File: config.mk
export PLATFORM = ihp-sg13g2
export DESIGN_NAME = fetch_pc_unit_flat
export DESIGN_NICKNAME = d
export VERILOG_FILES = /design/src/rtl/fetch_pc_unit_pkg.sv /design/src/rtl/fetch_pc_unit_if.sv /design/src/rtl/fetch_pc_unit_bubble_counter.sv /design/src/rtl/fetch_pc_unit.sv /design/src/flat_wrapper.sv
export SDC_FILE = /design/constraint.sdc
export NUM_CORES = 1
export LEC_CHECK = 0
export BUFFER_PORTS_ARGS = -buffer_cell sg13g2_buf_2
export CELL_PAD_IN_SITES_DETAIL_PLACEMENT = 1
export CELL_PAD_IN_SITES_GLOBAL_PLACEMENT = 2
export CORE_AREA = 20 20 142 145
export DETAILED_ROUTE_END_ITERATION = 8
export DIE_AREA = 0 0 162 165
export PLACE_DENSITY_LB_ADDON = 0.1
export SETUP_SLACK_MARGIN = 0.02
export SLEW_MARGIN = 10
export SYNTH_ARGS = -nofsm -noshare
export SYNTH_HDL_FRONTEND = slang
export SYNTH_SLANG_ARGS = --single-unit
File: constraint.sdc
create_clock -name clock -period 3.7 [get_ports clock]
set_clock_uncertainty 0.15 [all_clocks]
set_input_delay 0.37 -clock clock [delete_from_list [all_inputs] [get_ports clock]]
set_output_delay 0.37 -clock clock [all_outputs]
set_load 0.01 [all_outputs]
File: src/rtl/fetch_pc_unit_pkg.sv
// Shared definitions for the fetch PC unit: FSM state encodings, PC step and bubble counter sizing.
// Used by fetch_pc_unit and fetch_bubble_counter.
package fetch_pc_unit_pkg;

    typedef enum logic [1:0] {
        FETCH_RUN    = 2'd0,
        FETCH_YIELD  = 2'd1,
        FETCH_FLUSH  = 2'd2,
        FETCH_HALTED = 2'd3
    } fetch_state_t;

    localparam logic [31:0] PC_INCREMENT = 32'd4;

    localparam int unsigned BUBBLE_W = 3;
    localparam logic [BUBBLE_W-1:0] BUBBLE_ONE = BUBBLE_W'(1);

endpackage

File: src/rtl/fetch_pc_unit_if.sv
// Request/fetch signal bundle between the fetch PC unit and its neighbours.
// align_fault exists only when FETCH_ALIGN_CHECK_EN is defined.
interface fetch_pc_unit_if;

    logic        branch_taken;
    logic [31:0] branch_target;
    logic        mem_access_req;
    logic        halt_req;
    logic [31:0] fetch_address;
    logic        fetch_grant;
    logic        block_fetch;
    logic [31:0] fetch_pc;
    logic        halted;
`ifdef FETCH_ALIGN_CHECK_EN
    logic        align_fault;
`endif

    // The fetch unit itself is the slave: it serves redirect/yield/halt requests.
    modport slave (
`ifdef FETCH_ALIGN_CHECK_EN
        output align_fault,
`endif
        input  branch_taken,
        input  branch_target,
        input  mem_access_req,
        input  halt_req,
        output fetch_address,
        output fetch_grant,
        output block_fetch,
        output fetch_pc,
        output halted
    );

    modport master (
`ifdef FETCH_ALIGN_CHECK_EN
        input  align_fault,
`endif
        output branch_taken,
        output branch_target,
        output mem_access_req,
        output halt_req,
        input  fetch_address,
        input  fetch_grant,
        input  block_fetch,
        input  fetch_pc,
        input  halted
    );

endinterface

File: src/rtl/fetch_pc_unit_bubble_counter.sv
// Branch bubble counter: loads the configured bubble count on a redirect and
// counts down towards zero, never wrapping below zero.
module fetch_bubble_counter
    import fetch_pc_unit_pkg::*;
(
    input  logic                clock,
    input  logic                reset,
    input  logic                load,
    input  logic [BUBBLE_W-1:0] load_value,
    input  logic                decrement,
    output logic [BUBBLE_W-1:0] count
);

    always_ff @(posedge clock or posedge reset) begin
        if (reset) begin
            count <= '0;
        end else if (load) begin
            count <= load_value;
        end else if (decrement && (count != '0)) begin
            count <= count - BUBBLE_ONE;
        end
    end

endmodule

File: src/rtl/fetch_pc_unit.sv
// Program counter, memory-port arbitration and redirect/halt FSM ahead of fetch stage 0.
// Optional macro FETCH_ALIGN_CHECK_EN: misaligned branch targets halt the unit and raise align_fault.
module fetch_pc_unit
    import fetch_pc_unit_pkg::*;
#(
    parameter logic [31:0] RESET_VECTOR   = 32'h0000_0000,
    parameter int unsigned BRANCH_BUBBLES = 1
) (
    input  logic           clock,
    input  logic           reset,
    fetch_pc_unit_if.slave bus
);

    localparam logic [BUBBLE_W-1:0] BUBBLE_LOAD = BUBBLE_W'(BRANCH_BUBBLES);

    fetch_state_t        state;
    fetch_state_t        next_state;
    logic [31:0]         pc;
    logic [31:0]         pc_next;
    logic                bubble_load;
    logic                bubble_dec;
    logic [BUBBLE_W-1:0] bubble_count;
`ifdef FETCH_ALIGN_CHECK_EN
    logic                fault_set;
    logic                align_fault_q;
`endif

    fetch_bubble_counter u_bubble_counter (
        .clock      (clock),
        .reset      (reset),
        .load       (bubble_load),
        .load_value (BUBBLE_LOAD),
        .decrement  (bubble_dec),
        .count      (bubble_count)
    );

    always_ff @(posedge clock or posedge reset) begin
        if (reset) begin
            state <= FETCH_RUN;
            pc    <= RESET_VECTOR;
        end else begin
            state <= next_state;
            pc    <= pc_next;
        end
    end

    // Priority: halt, then redirect, then memory-stage yield, then normal sequencing.
    always_comb begin
        next_state  = state;
        pc_next     = pc;
        bubble_load = 1'b0;
        bubble_dec  = 1'b0;
`ifdef FETCH_ALIGN_CHECK_EN
        fault_set   = 1'b0;
`endif
        if (bus.halt_req) begin
            next_state = FETCH_HALTED;
        end else if (state == FETCH_HALTED) begin
            next_state = FETCH_HALTED;
        end else if (bus.branch_taken) begin
`ifdef FETCH_ALIGN_CHECK_EN
            if (bus.branch_target[1:0] != 2'b00) begin
                next_state = FETCH_HALTED;
                fault_set  = 1'b1;
            end else
`endif
            begin
                pc_next     = bus.branch_target;
                bubble_load = 1'b1;
                if (bus.mem_access_req) begin
                    next_state = FETCH_YIELD;
                end else if (BUBBLE_LOAD != '0) begin
                    next_state = FETCH_FLUSH;
                end else begin
                    next_state = FETCH_RUN;
                end
            end
        end else begin
            case (state)
                FETCH_RUN: begin
                    pc_next = pc + PC_INCREMENT;
                    if (bus.mem_access_req) begin
                        next_state = FETCH_YIELD;
                    end
                end
                FETCH_YIELD: begin
                    bubble_dec = 1'b1;
                    if (!bus.mem_access_req) begin
                        next_state = (bubble_count > BUBBLE_ONE) ? FETCH_FLUSH : FETCH_RUN;
                    end
                end
                FETCH_FLUSH: begin
                    bubble_dec = 1'b1;
                    if (bus.mem_access_req) begin
                        next_state = FETCH_YIELD;
                    end else if (bubble_count <= BUBBLE_ONE) begin
                        next_state = FETCH_RUN;
                    end
                end
                default: begin
                    next_state = state;
                end
            endcase
        end
    end

`ifdef FETCH_ALIGN_CHECK_EN
    always_ff @(posedge clock or posedge reset) begin
        if (reset) begin
            align_fault_q <= 1'b0;
        end else if (fault_set) begin
            align_fault_q <= 1'b1;
        end
    end

    assign bus.align_fault = align_fault_q;
`endif

    assign bus.fetch_address = pc;
    assign bus.fetch_pc      = pc;
    assign bus.fetch_grant   = (state == FETCH_RUN);
    assign bus.block_fetch   = (state != FETCH_RUN);
    assign bus.halted        = (state == FETCH_HALTED);

endmodule

File: src/flat_wrapper.sv
// flat-port wrapper written by rule: the top's interface ports become plain ports
module fetch_pc_unit_flat import fetch_pc_unit_pkg::*;
#(
    parameter logic [31:0] RESET_VECTOR   = 32'h0000_0000,
    parameter int unsigned BRANCH_BUBBLES = 1
)
  (clock, reset, bus_branch_taken, bus_branch_target, bus_mem_access_req, bus_halt_req, bus_fetch_address, bus_fetch_grant, bus_block_fetch, bus_fetch_pc, bus_halted);
  fetch_pc_unit_if bus_i ();
  input  logic clock;
  input  logic reset;
  input wire logic [$bits(bus_i.branch_taken)-1:0] bus_branch_taken;
  input wire logic [$bits(bus_i.branch_target)-1:0] bus_branch_target;
  input wire logic [$bits(bus_i.mem_access_req)-1:0] bus_mem_access_req;
  input wire logic [$bits(bus_i.halt_req)-1:0] bus_halt_req;
  output wire logic [$bits(bus_i.fetch_address)-1:0] bus_fetch_address;
  output wire logic [$bits(bus_i.fetch_grant)-1:0] bus_fetch_grant;
  output wire logic [$bits(bus_i.block_fetch)-1:0] bus_block_fetch;
  output wire logic [$bits(bus_i.fetch_pc)-1:0] bus_fetch_pc;
  output wire logic [$bits(bus_i.halted)-1:0] bus_halted;
  assign bus_i.branch_taken = bus_branch_taken;
  assign bus_i.branch_target = bus_branch_target;
  assign bus_i.mem_access_req = bus_mem_access_req;
  assign bus_i.halt_req = bus_halt_req;
  assign bus_fetch_address = bus_i.fetch_address;
  assign bus_fetch_grant = bus_i.fetch_grant;
  assign bus_block_fetch = bus_i.block_fetch;
  assign bus_fetch_pc = bus_i.fetch_pc;
  assign bus_halted = bus_i.halted;
  fetch_pc_unit #(.RESET_VECTOR(RESET_VECTOR), .BRANCH_BUBBLES(BRANCH_BUBBLES)) u_core (.clock(clock), .reset(reset), .bus(bus_i));
endmodule
# Word-level counts from Yosys, hierarchy flattened
# Cells that the tools add are included.
[totals]
ramBits = 0
inputBits = 37
latch_bits = 0
word_cells = 46
reg_bits = 37
rom_bits = 0
mem_count = 0
out_inout_bits = 67
[classes]
n_eq_ne = 6
mul = 0
n_lt_le_gt_ge = 2
shifts = 0
muxes = 21
add_sub_neg = 2
bitwise = 2
div_mod_pow = 0
reduce_logical = 10
[ops]
columns = ["op", "count"]
rows = [
  ["$mux 32", 2],
  ["$add 32x3->32 const B", 1],
  ["$mux 2", 9],
  ["$mux 1", 7],
  ["$mux 3", 2],
  ["$ne 6x5->1 const B", 1],
  ["$pmux 2 s3", 1],
  ["$reduce_bool 2->1", 3],
  ["$reduce_bool 6->1", 1],
  ["$ne 5x4->1 const B", 1],
  ["$ne 5x5->1 const B", 1],
  ["$eq 2x2->1 const B", 2],
  ["$reduce_and 4->1", 1],
  ["$gt 3x1->1 const B", 1],
  ["$le 3x1->1 const B", 1],
  ["$reduce_and 3->1", 1],
  ["$reduce_bool 3->1", 1],
  ["$sub 3x1->3 const B", 1],
  ["$eq 2x1->1 const B", 1],
  ["$logic_not 2->1", 1],
  ["$not 1->1", 2],
  ["$reduce_or 2->1", 1],
  ["$logic_and 1x1->1", 1],
]

# Longest topological paths before layout
# Gate-level depths: netlist of the first run.
[logic_depth]
word_depth = 9
mapped_depth = 7
mapped_depth_nobuf = 5

# Hierarchy
# From an unflattened synthesis of the first run, not the netlist that was laid out.
[hier_totals]
hier_cells = 345
area_unflattened_um2 = 4586.4
[modules_own_cells]
columns = ["mod", "area_per_inst_um2", "n_inst", "cells_per_inst"]
rows = [
  ["fetch_pc_unit", 4305.2, 1, 328],
  ["fetch_bubble_counter", 281.2, 1, 17],
]

# Worst setup path before layout of the first run
# No wires, ideal clock.
[synth_timing]
path_type = "register to register"
from = "register u_core.pc[4] (netlist: u_core.bus.fetch_address[4])"
to = "register u_core.pc[24] (netlist: u_core.bus.fetch_address[24])"
path_slack_ns = 2.201
stages_incl_launch_ff = 7
setup_time_ns = 0.132
arrival_time_ns = 1.217
path_buffers = 1
path_cell_list = "dfrbpq_1 > and4_1 > buf_8 > nand4_1 > nor4_2 > a21o_1 > a22oi_1"
[synth_via]
elab_chain_len = 3
[synth_rtl]
columns = ["element", "line", "rtl"]
rows = [
  ["start, declared", "fetch_pc_unit.sv:18", "logic [31:0] pc;"],
  ["start signal, assigned", "fetch_pc_unit.sv:43", "pc <= pc_next;"],
  ["$add 32x3->32", "fetch_pc_unit.sv:81", "pc_next = pc + PC_INCREMENT;"],
  ["$mux 32", "fetch_pc_unit.sv:79", "case (state)"],
  ["$mux 32", "fetch_pc_unit.sv:60", "end else if (bus.branch_taken) begin"],
]
# No other way between the ends. The select of a mux whose other input is x is not followed.
# A chain may end at the register's enable or synchronous reset.

# Worst setup path in the final report of the first run
[layout_timing]
from = "register u_core.state[1]"
to = "register u_core.pc[18] (netlist: u_core.bus.fetch_address[18])"
[layout_via]
elab_chain_len = 3
elab_cells_between_ends = 5
cone_classes = "1 x eq/ne; 1 x bitwise; 3 x reduce/logical"
[layout_rtl]
columns = ["element", "line", "rtl"]
rows = [
  ["start, declared", "fetch_pc_unit.sv:16", "fetch_state_t state;"],
  ["start signal, assigned", "fetch_pc_unit.sv:42", "state <= next_state;"],
  ["$logic_not 2->1 / $eq 2x2->1 (equally long branches)", "fetch_pc_unit.sv:79, fetch_pc_unit.sv:58", ""],
  ["$reduce_bool 2->1 (no source line) / $not 1->1 (equally long branches)", "-", ""],
  ["$reduce_and 3->1 (no source line) *", "-", ""],
]
# Every way passes the cells marked *; elsewhere a longest branch is shown, timed or not.

==> results.py, run 1 <==
metrics = {
    "sta": {
        "slew_headroom_pct": 82.99,
        "tightestPinTransition_ns": 0.4266,
        "finalCriticalPeriod_ns": 1.775,
        "rsz_0062_raised_after_global_routing": "false",
        "timing.final.setup_violations": 0,
        "setup-tns-final_ns": 0,
        "fmaxAchievable_mhz": 563.5,
        "finalMaxSlewViolations": 0,
        "min_period_over_period_pct": 47.96,
        "fanout_violations": 0,
        "timing_hold_violations_final": 0,
        "fin_ws_ns": 1.925,
    },
    "power": {
        "power_density_nw_per_um2": 154.4,
        "vdd_drop_max_uv": 4391,
        "power.sequential.fraction_pct": 66.3,
        "power.leakage_nw": 569.5,
        "internal-power_w": 0.0006585,
        "power.clock.fraction_pct": 23.8,
        "power.share.switching_pct": 19.24,
        "combPwrFrac_pct": 9.9,
        "power_switching_w": 0.0001570,
    },
    "hold_path": {
        "hold_class": "in2reg",
        "worstHoldPathCells": 2,
        "min-delay-start": "bus_mem_access_req",
    },
    "clock_network": {
        "clk_pin_slew_worst_paths_ns": 0.04,
        "cts-root-to-sink-buffers": 2,
        "sink_count_of_the_clock_tree": 37,
        "cts_setup_buffers": 0,
        "numCtsBuffers": 9,
        "number_of_gates_given_a_new_drive_strength_after_cts": 0,
        "cts_tree": "built",
        "htree_levels": 3,
        "cts.root.buffer_cell": "sg13g2_buf_4",
        "cts_hold_bufs": 0,
        "clock_network_latency_to_the_later_pin_of_the_worst_skew_pair_ns": 0.23,
    },
    "logic_synthesis": {
        "postSynthNetCount": 349,
        "share_of_synthesized_area_occupied_by_flip_flops_and_latches_pct": 41.46,
        "yosysWarnings": 1,
        "postSynthCellCount": 312,
        "synth-xor-area-share_pct": 0.3320,
        "post_synth_and_or_nand_nor_area_fraction_pct": 26.93,
        "multiplexer_share_of_the_synthesized_area_pct": 0.8300,
        "synth-compound-area-share_pct": 19.16,
        "post_synth_num_cell_types": 31,
        "synth_area_per_cell_um2": 14.02,
        "synth.cell_area_um2": 4373,
        "synth_comb_area_leader": "simple AND/OR/NAND/NOR gates",
        "postSynthRegisterBits": 37,
    },
    "final_layout": {
        "fillers": 1105,
        "finalNetCount": 443,
        "diodes": 0,
        "area_growth_syn_to_layout_pct": 20.87,
        "drive_above_1_share_pct": 28.75,
    },
    "setup_path": {
        "worstPathMaxFanout": 8,
        "start_kind": "flip-flop",
        "worst-endpoint-required_ns": 3.64,
        "critical_path_arrival_ns": 1.72,
        "setup.worst_path.end_class": "flip-flop",
        "worstSetupPathType": "reg2reg",
        "critPathLaunch": "u_core.state[1]$_DFFE_PP0P_",
        "reg2regPathDepth": 8,
        "rr_startpoint": "u_core.state[1]$_DFFE_PP0P_",
    },
    "route": {
        "number_of_detailed_routing_iterations_run_before_antenna_repair": 4,
        "final_routed_wire_length_divided_by_cell_count_um": 31.77,
        "drtIter0Drc": 139,
        "avgViaCountPerCell": 6.251,
        "drt_wl_total_um": 12930,
        "ant_nets": 0,
        "detail_route.drc_violations": 0,
        "detailroute.via_count": 2544,
    },
    "grt": {
        "overflow": 0,
        "initial_antenna_violation_count": 0,
        "grt_pass1_wl_um": 19440,
        "track_usage_pct": 6.598,
        "pin_count_of_the_biggest_net_entering_global_routing": 9,
        "vias_in_the_first_global_route": 2809,
    },
    "floorplan": {
        "ios": 104,
        "initial_core_util_pct": 29.77,
        "floorplan.die_area_um2": 26730,
        "n_tap_cell": 0,
        "core_um2": 14690,
        "horiz_die_dim_um": 162,
        "row_count": 32,
        "die-height_um": 165,
    },
    "placement": {
        "buffers_on_ports": 103,
        "post-place-ws_ns": 1.833,
        "detailedPlacementHpwl_um": 10350,
        "gp_routability_congestion": 0.5201,
    },
    "run": {
        "cap_violations": 0,
    },
    "status": {
        "status": "finished clean",
    },
}
## state kept, by name, indices dropped and copies added, names as in the netlist
register and count:
u_core.u_bubble_counter.count 3, u_core.bus.fetch_address 32, u_core.state 2
## critical path: stages (launching register included)
cell             delay [ns]
sg13g2_dfrbpq_1        0.23
sg13g2_nor2_1          0.17
sg13g2_a21oi_1         0.13
sg13g2_buf_1           0.15
sg13g2_nor2_1          0.16
sg13g2_buf_1           0.20
sg13g2_buf_1           0.20
sg13g2_a221oi_1        0.13
sg13g2_a221oi_1        0.11
## layout make-up
class | instances | area, um2 | area share [%]
timing repair buffer | 135 | 1167 | 22.07
clock inverter | 3 | 16.33 | 0.3090
sequential | 37 | 1813 | 34.29
multi-input combinational | 206 | 2067 | 39.10
clock buffer | 9 | 130.6 | 2.472
inverter | 17 | 92.53 | 1.751
## Yosys cell counts
master | n | area share, %
sg13g2_nor3_2 | 1 | 0.37
sg13g2_or2_1 | 3 | 0.62
sg13g2_buf_8 | 1 | 0.54
sg13g2_xnor2_1 | 1 | 0.33
sg13g2_a21o_1 | 3 | 0.87
sg13g2_or4_2 | 1 | 0.37
sg13g2_and2_1 | 7 | 1.5
sg13g2_nand4_1 | 9 | 2.2
sg13g2_nor2_1 | 25 | 4.2
sg13g2_and3_1 | 3 | 0.87
sg13g2_a221oi_1 | 11 | 3.7
sg13g2_nor4_1 | 13 | 3.2
sg13g2_nand2b_1 | 6 | 1.2
sg13g2_nand3_1 | 14 | 2.9
sg13g2_nand3b_1 | 3 | 0.87
sg13g2_a21oi_1 | 18 | 3.7
sg13g2_dfrbpq_1 | 37 | 41
sg13g2_or3_1 | 1 | 0.29
sg13g2_a22oi_1 | 18 | 4.5
sg13g2_and4_1 | 5 | 1.7
sg13g2_or4_1 | 3 | 1.0
sg13g2_o21ai_1 | 31 | 6.4
sg13g2_buf_1 | 50 | 8.3
sg13g2_mux2_1 | 2 | 0.83
sg13g2_inv_1 | 17 | 2.1
sg13g2_nor4_2 | 1 | 0.50
sg13g2_nor3_1 | 9 | 1.9
sg13g2_buf_4 | 1 | 0.33
sg13g2_nand2_1 | 16 | 2.7
sg13g2_or2_2 | 1 | 0.25
sg13g2_and4_2 | 1 | 0.37
## cell families (layout without fill, tap and decap cells)
logic type                count (synthesis)  in the layout
AOI/OAI and AO/OA                        81             81
xor gates and xnor gates                  1              1
buffers and inverters                    69            164
DFF                                      37             37
muxes                                     2              2
and+or+nand+nor                         122            122
## per-layer routing
| layer | up-vias | GRT usage [%] | routed length (um) |
|---|---|---|---|
| Metal1 | 1323 | - | - |
| Metal2 | 1194 | 17.02 | 7150 |
| Metal3 | 25 | 10.25 | 5688 |
| Metal4 | 2 | 0 | 84 |
| Metal5 | - | 0 | 5 |
## cells in the final DEF, fill, tap and decap left out
master,synthesis,final
sg13g2_dfrbpq_1,37,37
sg13g2_nor4_2,1,1
sg13g2_nand3_1,14,14
sg13g2_or3_1,1,1
sg13g2_xnor2_1,1,1
sg13g2_nand2b_1,6,6
sg13g2_buf_2,0,103
sg13g2_nor2_1,25,25
sg13g2_mux2_1,2,2
sg13g2_and3_1,3,3
sg13g2_a21oi_1,18,18
sg13g2_or2_2,1,1
sg13g2_buf_1,50,32
sg13g2_inv_1,17,20
sg13g2_a221oi_1,11,11
sg13g2_a21o_1,3,3
sg13g2_nand2_1,16,16
sg13g2_nand4_1,9,9
sg13g2_nand3b_1,3,3
sg13g2_or2_1,3,3
sg13g2_or4_2,1,1
sg13g2_and2_1,7,7
sg13g2_a22oi_1,18,18
sg13g2_o21ai_1,31,31
sg13g2_nor3_2,1,1
sg13g2_buf_4,1,9
sg13g2_or4_1,3,3
sg13g2_and4_1,5,5
sg13g2_nor4_1,13,13
sg13g2_and4_2,1,1
sg13g2_nor3_1,9,9
## power by group through the flow
stage,Clock (W),Sequential [W],Combinational [W]
after global placement,0,0.000547,0.0000827
after detailed placement,0,0.000547,0.0000834
after CTS,0.000200,0.000541,0.0000835
after global routing,0.000215,0.000543,0.0000904
after floorplan,0,0.000548,0.0000361
final,0.000194,0.000541,0.0000809
## final timing paths
| path | slack [ns] | endpoint |
|---|---|---|
| worst max-delay path | 1.93 | u_core.bus.fetch_address[18]$_DFFE_PP0P_ |
| worst min-delay path | 0.16 | u_core.state[0]$_DFFE_PP0P_ |
| worst max register to register | 1.93 | u_core.bus.fetch_address[18]$_DFFE_PP0P_ |
| worst min register to register | 0.17 | u_core.u_bubble_counter.count[2]$_DFFE_PP0P_ |
| max in group asynchronous | 2.43 | u_core.bus.fetch_address[18]$_DFFE_PP0P_ |
| min in group asynchronous | 0.27 | u_core.bus.fetch_address[1]$_DFFE_PP0P_ |
## metrics by stage
step | instance area, um2 | hold WS (ns) | utilization, % | std cells | power (W)
after floorplan | 4373 | 0.1314 | - | 312 | 0.0005843
after global placement | 5138 | 0.1568 | 34.98 | 395 | 0.0006299
after detailed placement | 5138 | 0.1589 | 34.98 | 395 | 0.0006308
after CTS | 5285 | 0.1481 | 35.98 | 407 | 0.0008250
after global routing | 5285 | 0.1449 | 35.98 | 407 | 0.0008481
final | 5285 | 0.1621 | 35.98 | 407 | 0.0008161
Power figures use the tool's default switching activity.
==> run 2, diff against run 1 <==
==> constraint.sdc (replaced) <==
create_clock -name clock -period 1.7 [get_ports clock]
set_clock_uncertainty 0.15 [all_clocks]
set_input_delay 0.17 -clock clock [delete_from_list [all_inputs] [get_ports clock]]
set_output_delay 0.17 -clock clock [all_outputs]
set_load 0.01 [all_outputs]
==> run 2 against run 1 <==
Worst hold slack worse by 0.15 ns. Die area did not move. Clock power is 120% higher. Global-route usage rose by 0.23 points. Utilization increased by 3.2 points. Non-clock buffer count grew 36. First-iteration DRC count decreased by 24%. Sequential share of layout area down 2.8 points. Power is 120% higher. Largest power group unchanged. Highest routed layer is now Metal4.
==> results.py, run 2 (synthesized netlist as in run 1, its figures left out) <==
metrics = {
    "clock_network": {
        "sink_count_of_the_clock_tree": 37,
        "clk_pin_slew_worst_paths_ns": 0.05,
        "htree_levels": 3,
        "cts.root.buffer_cell": "sg13g2_buf_4",
        "clock_network_latency_to_the_later_pin_of_the_worst_skew_pair_ns": 0.23,
        "cts_tree": "built",
        "numCtsBuffers": 9,
        "cts-root-to-sink-buffers": 2,
    },
    "grt": {
        "grt_busiest_layer": "Metal2",
        "grt_pass1_wl_um": 20410,
        "global_route.usage.metal3_pct": 10.75,
        "initial_antenna_violation_count": 0,
        "track_usage_pct": 6.831,
        "overflow": 0,
        "pin_count_of_the_biggest_net_entering_global_routing": 9,
        "vias_in_the_first_global_route": 2882,
        "global_route.usage.metal4_pct": 0,
        "grt_util_metal2_pct": 17.44,
    },
    "placement": {
        "detailedPlacementHpwl_um": 10810,
        "buffers_on_ports": 103,
        "gp_routability_congestion": 0.5150,
        "post-place-ws_ns": 0.1079,
    },
    "floorplan": {
        "die-height_um": 165,
        "n_tap_cell": 0,
        "core_um2": 14690,
        "initial_core_util_pct": 29.77,
        "horiz_die_dim_um": 162,
        "ios": 104,
        "row_count": 32,
        "floorplan.die_area_um2": 26730,
    },
    "sta": {
        "fmaxAchievable_mhz": 635.2,
        "rsz_0062_raised_after_global_routing": "false",
        "timing.final.setup_violations": 0,
        "fin_ws_ns": 0.1256,
        "min_period_over_period_pct": 92.61,
        "finalCriticalPeriod_ns": 1.574,
        "slew_headroom_pct": 86.12,
        "setup-tns-final_ns": 0,
        "finalMaxSlewViolations": 0,
        "fanout_violations": 0,
        "timing_hold_violations_final": 0,
        "tightestPinTransition_ns": 0.3480,
        "fin_hold_ws_ns": 0.01002,
    },
    "setup_path": {
        "critical_path_arrival_ns": 1.53,
        "timing.critical_path.slowest_stage_cell": "sg13g2_dfrbpq_1",
        "worst-endpoint-required_ns": 1.65,
        "start_kind": "flip-flop",
        "critical-path-top-cell-by-count": "sg13g2_nand4_1",
        "worstSetupPathType": "reg2reg",
        "worstPathMaxFanout": 8,
        "rr_startpoint": "u_core.bus.fetch_address[11]$_DFFE_PP0P_",
        "critPathLaunch": "u_core.bus.fetch_address[11]$_DFFE_PP0P_",
        "slowest_delay_ns": 0.26,
        "worst_path_cell_chain": "and4_2 -> nand4_1 -> buf_1 -> buf_2 -> nor3_1 -> nand3b_1 -> nand4_1",
        "setup.worst_path.end_class": "flip-flop",
    },
    "final_layout": {
        "number_of_flip_flops_in_the_largest_register": 32,
        "diodes": 0,
        "drive_above_1_share_pct": 28.22,
        "commonest_non_fill_non_tap_cell_in_the_layout": "sg13g2_buf_2",
        "layout_common_cells": "sg13g2_buf_2 (108), sg13g2_buf_1 (44), sg13g2_dfrbpq_1 (37)",
        "finalNetCount": 479,
        "area_growth_syn_to_layout_pct": 31.54,
    },
    "power": {
        "vdd_drop_max_uv": 6210,
        "power.leakage_nw": 548.0,
        "power_density_nw_per_um2": 313.4,
    },
    "route": {
        "avgViaCountPerCell": 6.014,
        "drt-metal2-wl_um": 7378,
        "drtIter0Drc": 106,
        "ant_nets": 0,
        "number_of_detailed_routing_iterations_run_before_antenna_repair": 4,
        "metal4WireLength_um": 133,
        "drt_wl_total_um": 13520,
        "detailroute.via_count": 2664,
        "final_routed_wire_length_divided_by_cell_count_um": 30.52,
        "detail_route.drc_violations": 0,
        "route.metal3.wl_um": 6009,
    },
    "run": {
        "cap_violations": 0,
    },
    "status": {
        "status": "finished clean",
    },
    "hold_path": {
        "min-delay-start": "bus_branch_target[28]",
        "hold_class": "in2reg",
    },
}
run 2: cell count changes in the layout (fill, tap and decap cells not counted), sizes merged:
cell	before	now
buf	144	161
dlygate4sd3	0	19
run 2: area by class of cell:
class | count | area (um2)
fillers | 1104 | 8938
multi-input cells | 206 | 2090
flip-flops and latches | 37 | 1813
repair buffers | 171 | 1609
clock buffers | 9 | 130.6
inverters | 17 | 92.53
clock inverters | 3 | 16.33
run 2: per-stage QoR:
step	power [W]	util (%)	cell area [um2]	std cells
finish	0.001803	39.16	5752	443
global route	0.001874	39.16	5752	443
CTS	0.001822	38.88	5712	442
detailed placement	0.001373	35.88	5271	412
global placement	0.001373	35.83	5264	411
floorplan	0.001272	-	4373	312
run 2: routing by layer:
| layer | vias up | part of all wire [%] |
|---|---|---|
| Metal3 | 29 | 44 |
| Metal5 | - | 0 |
| Metal2 | 1241 | 55 |
| Metal1 | 1394 | - |
| Metal4 | 0 | 0.98 |
run 2: repair_timing:
action / in CTS / in global routing
endpoints found under the setup margin: 0 / 9
resized for setup: 0 / 3
endpoints found under the hold margin: 18 / 1
hold buffers: 18 / 1
setup buffers: 0 / 0
run 2: worst paths after layout:
check,endpoint,slack [ns],cells after the start
worst min register to register,u_core.u_bubble_counter.count[2]$_DFFE_PP0P_,0.16,1
min in group asynchronous,u_core.state[0]$_DFFE_PP0P_,0.12,2
worst min-delay path,u_core.bus.fetch_address[28]$_DFFE_PP0P_,0.01,3
max in group asynchronous,u_core.bus.fetch_address[2]$_DFFE_PP0P_,0.96,3
worst max register to register,u_core.bus.fetch_address[21]$_DFFE_PP0P_,0.13,7
worst max-delay path,u_core.bus.fetch_address[21]$_DFFE_PP0P_,0.13,7
run 2: report_power, final:
| part | total, W | switching, W | internal, W |
|---|---|---|---|
| Sequential | 0.00118 | 0.0000231 | 0.00115 |
| Clock | 0.000421 | 0.000221 | 0.000199 |
| Combinational | 0.000204 | 0.000100 | 0.000104 |
| Total | 0.00180 | 0.000345 | 0.00146 |
run 2: critical path, delay by kind of cell, from the launching register on:
| kind | cells | cell delay, ns |
|---|---|---|
| buffers and inverters | 2 | 0.29 |
| AND/OR/NAND/NOR | 5 | 0.76 |
| flip-flops | 1 | 0.26 |
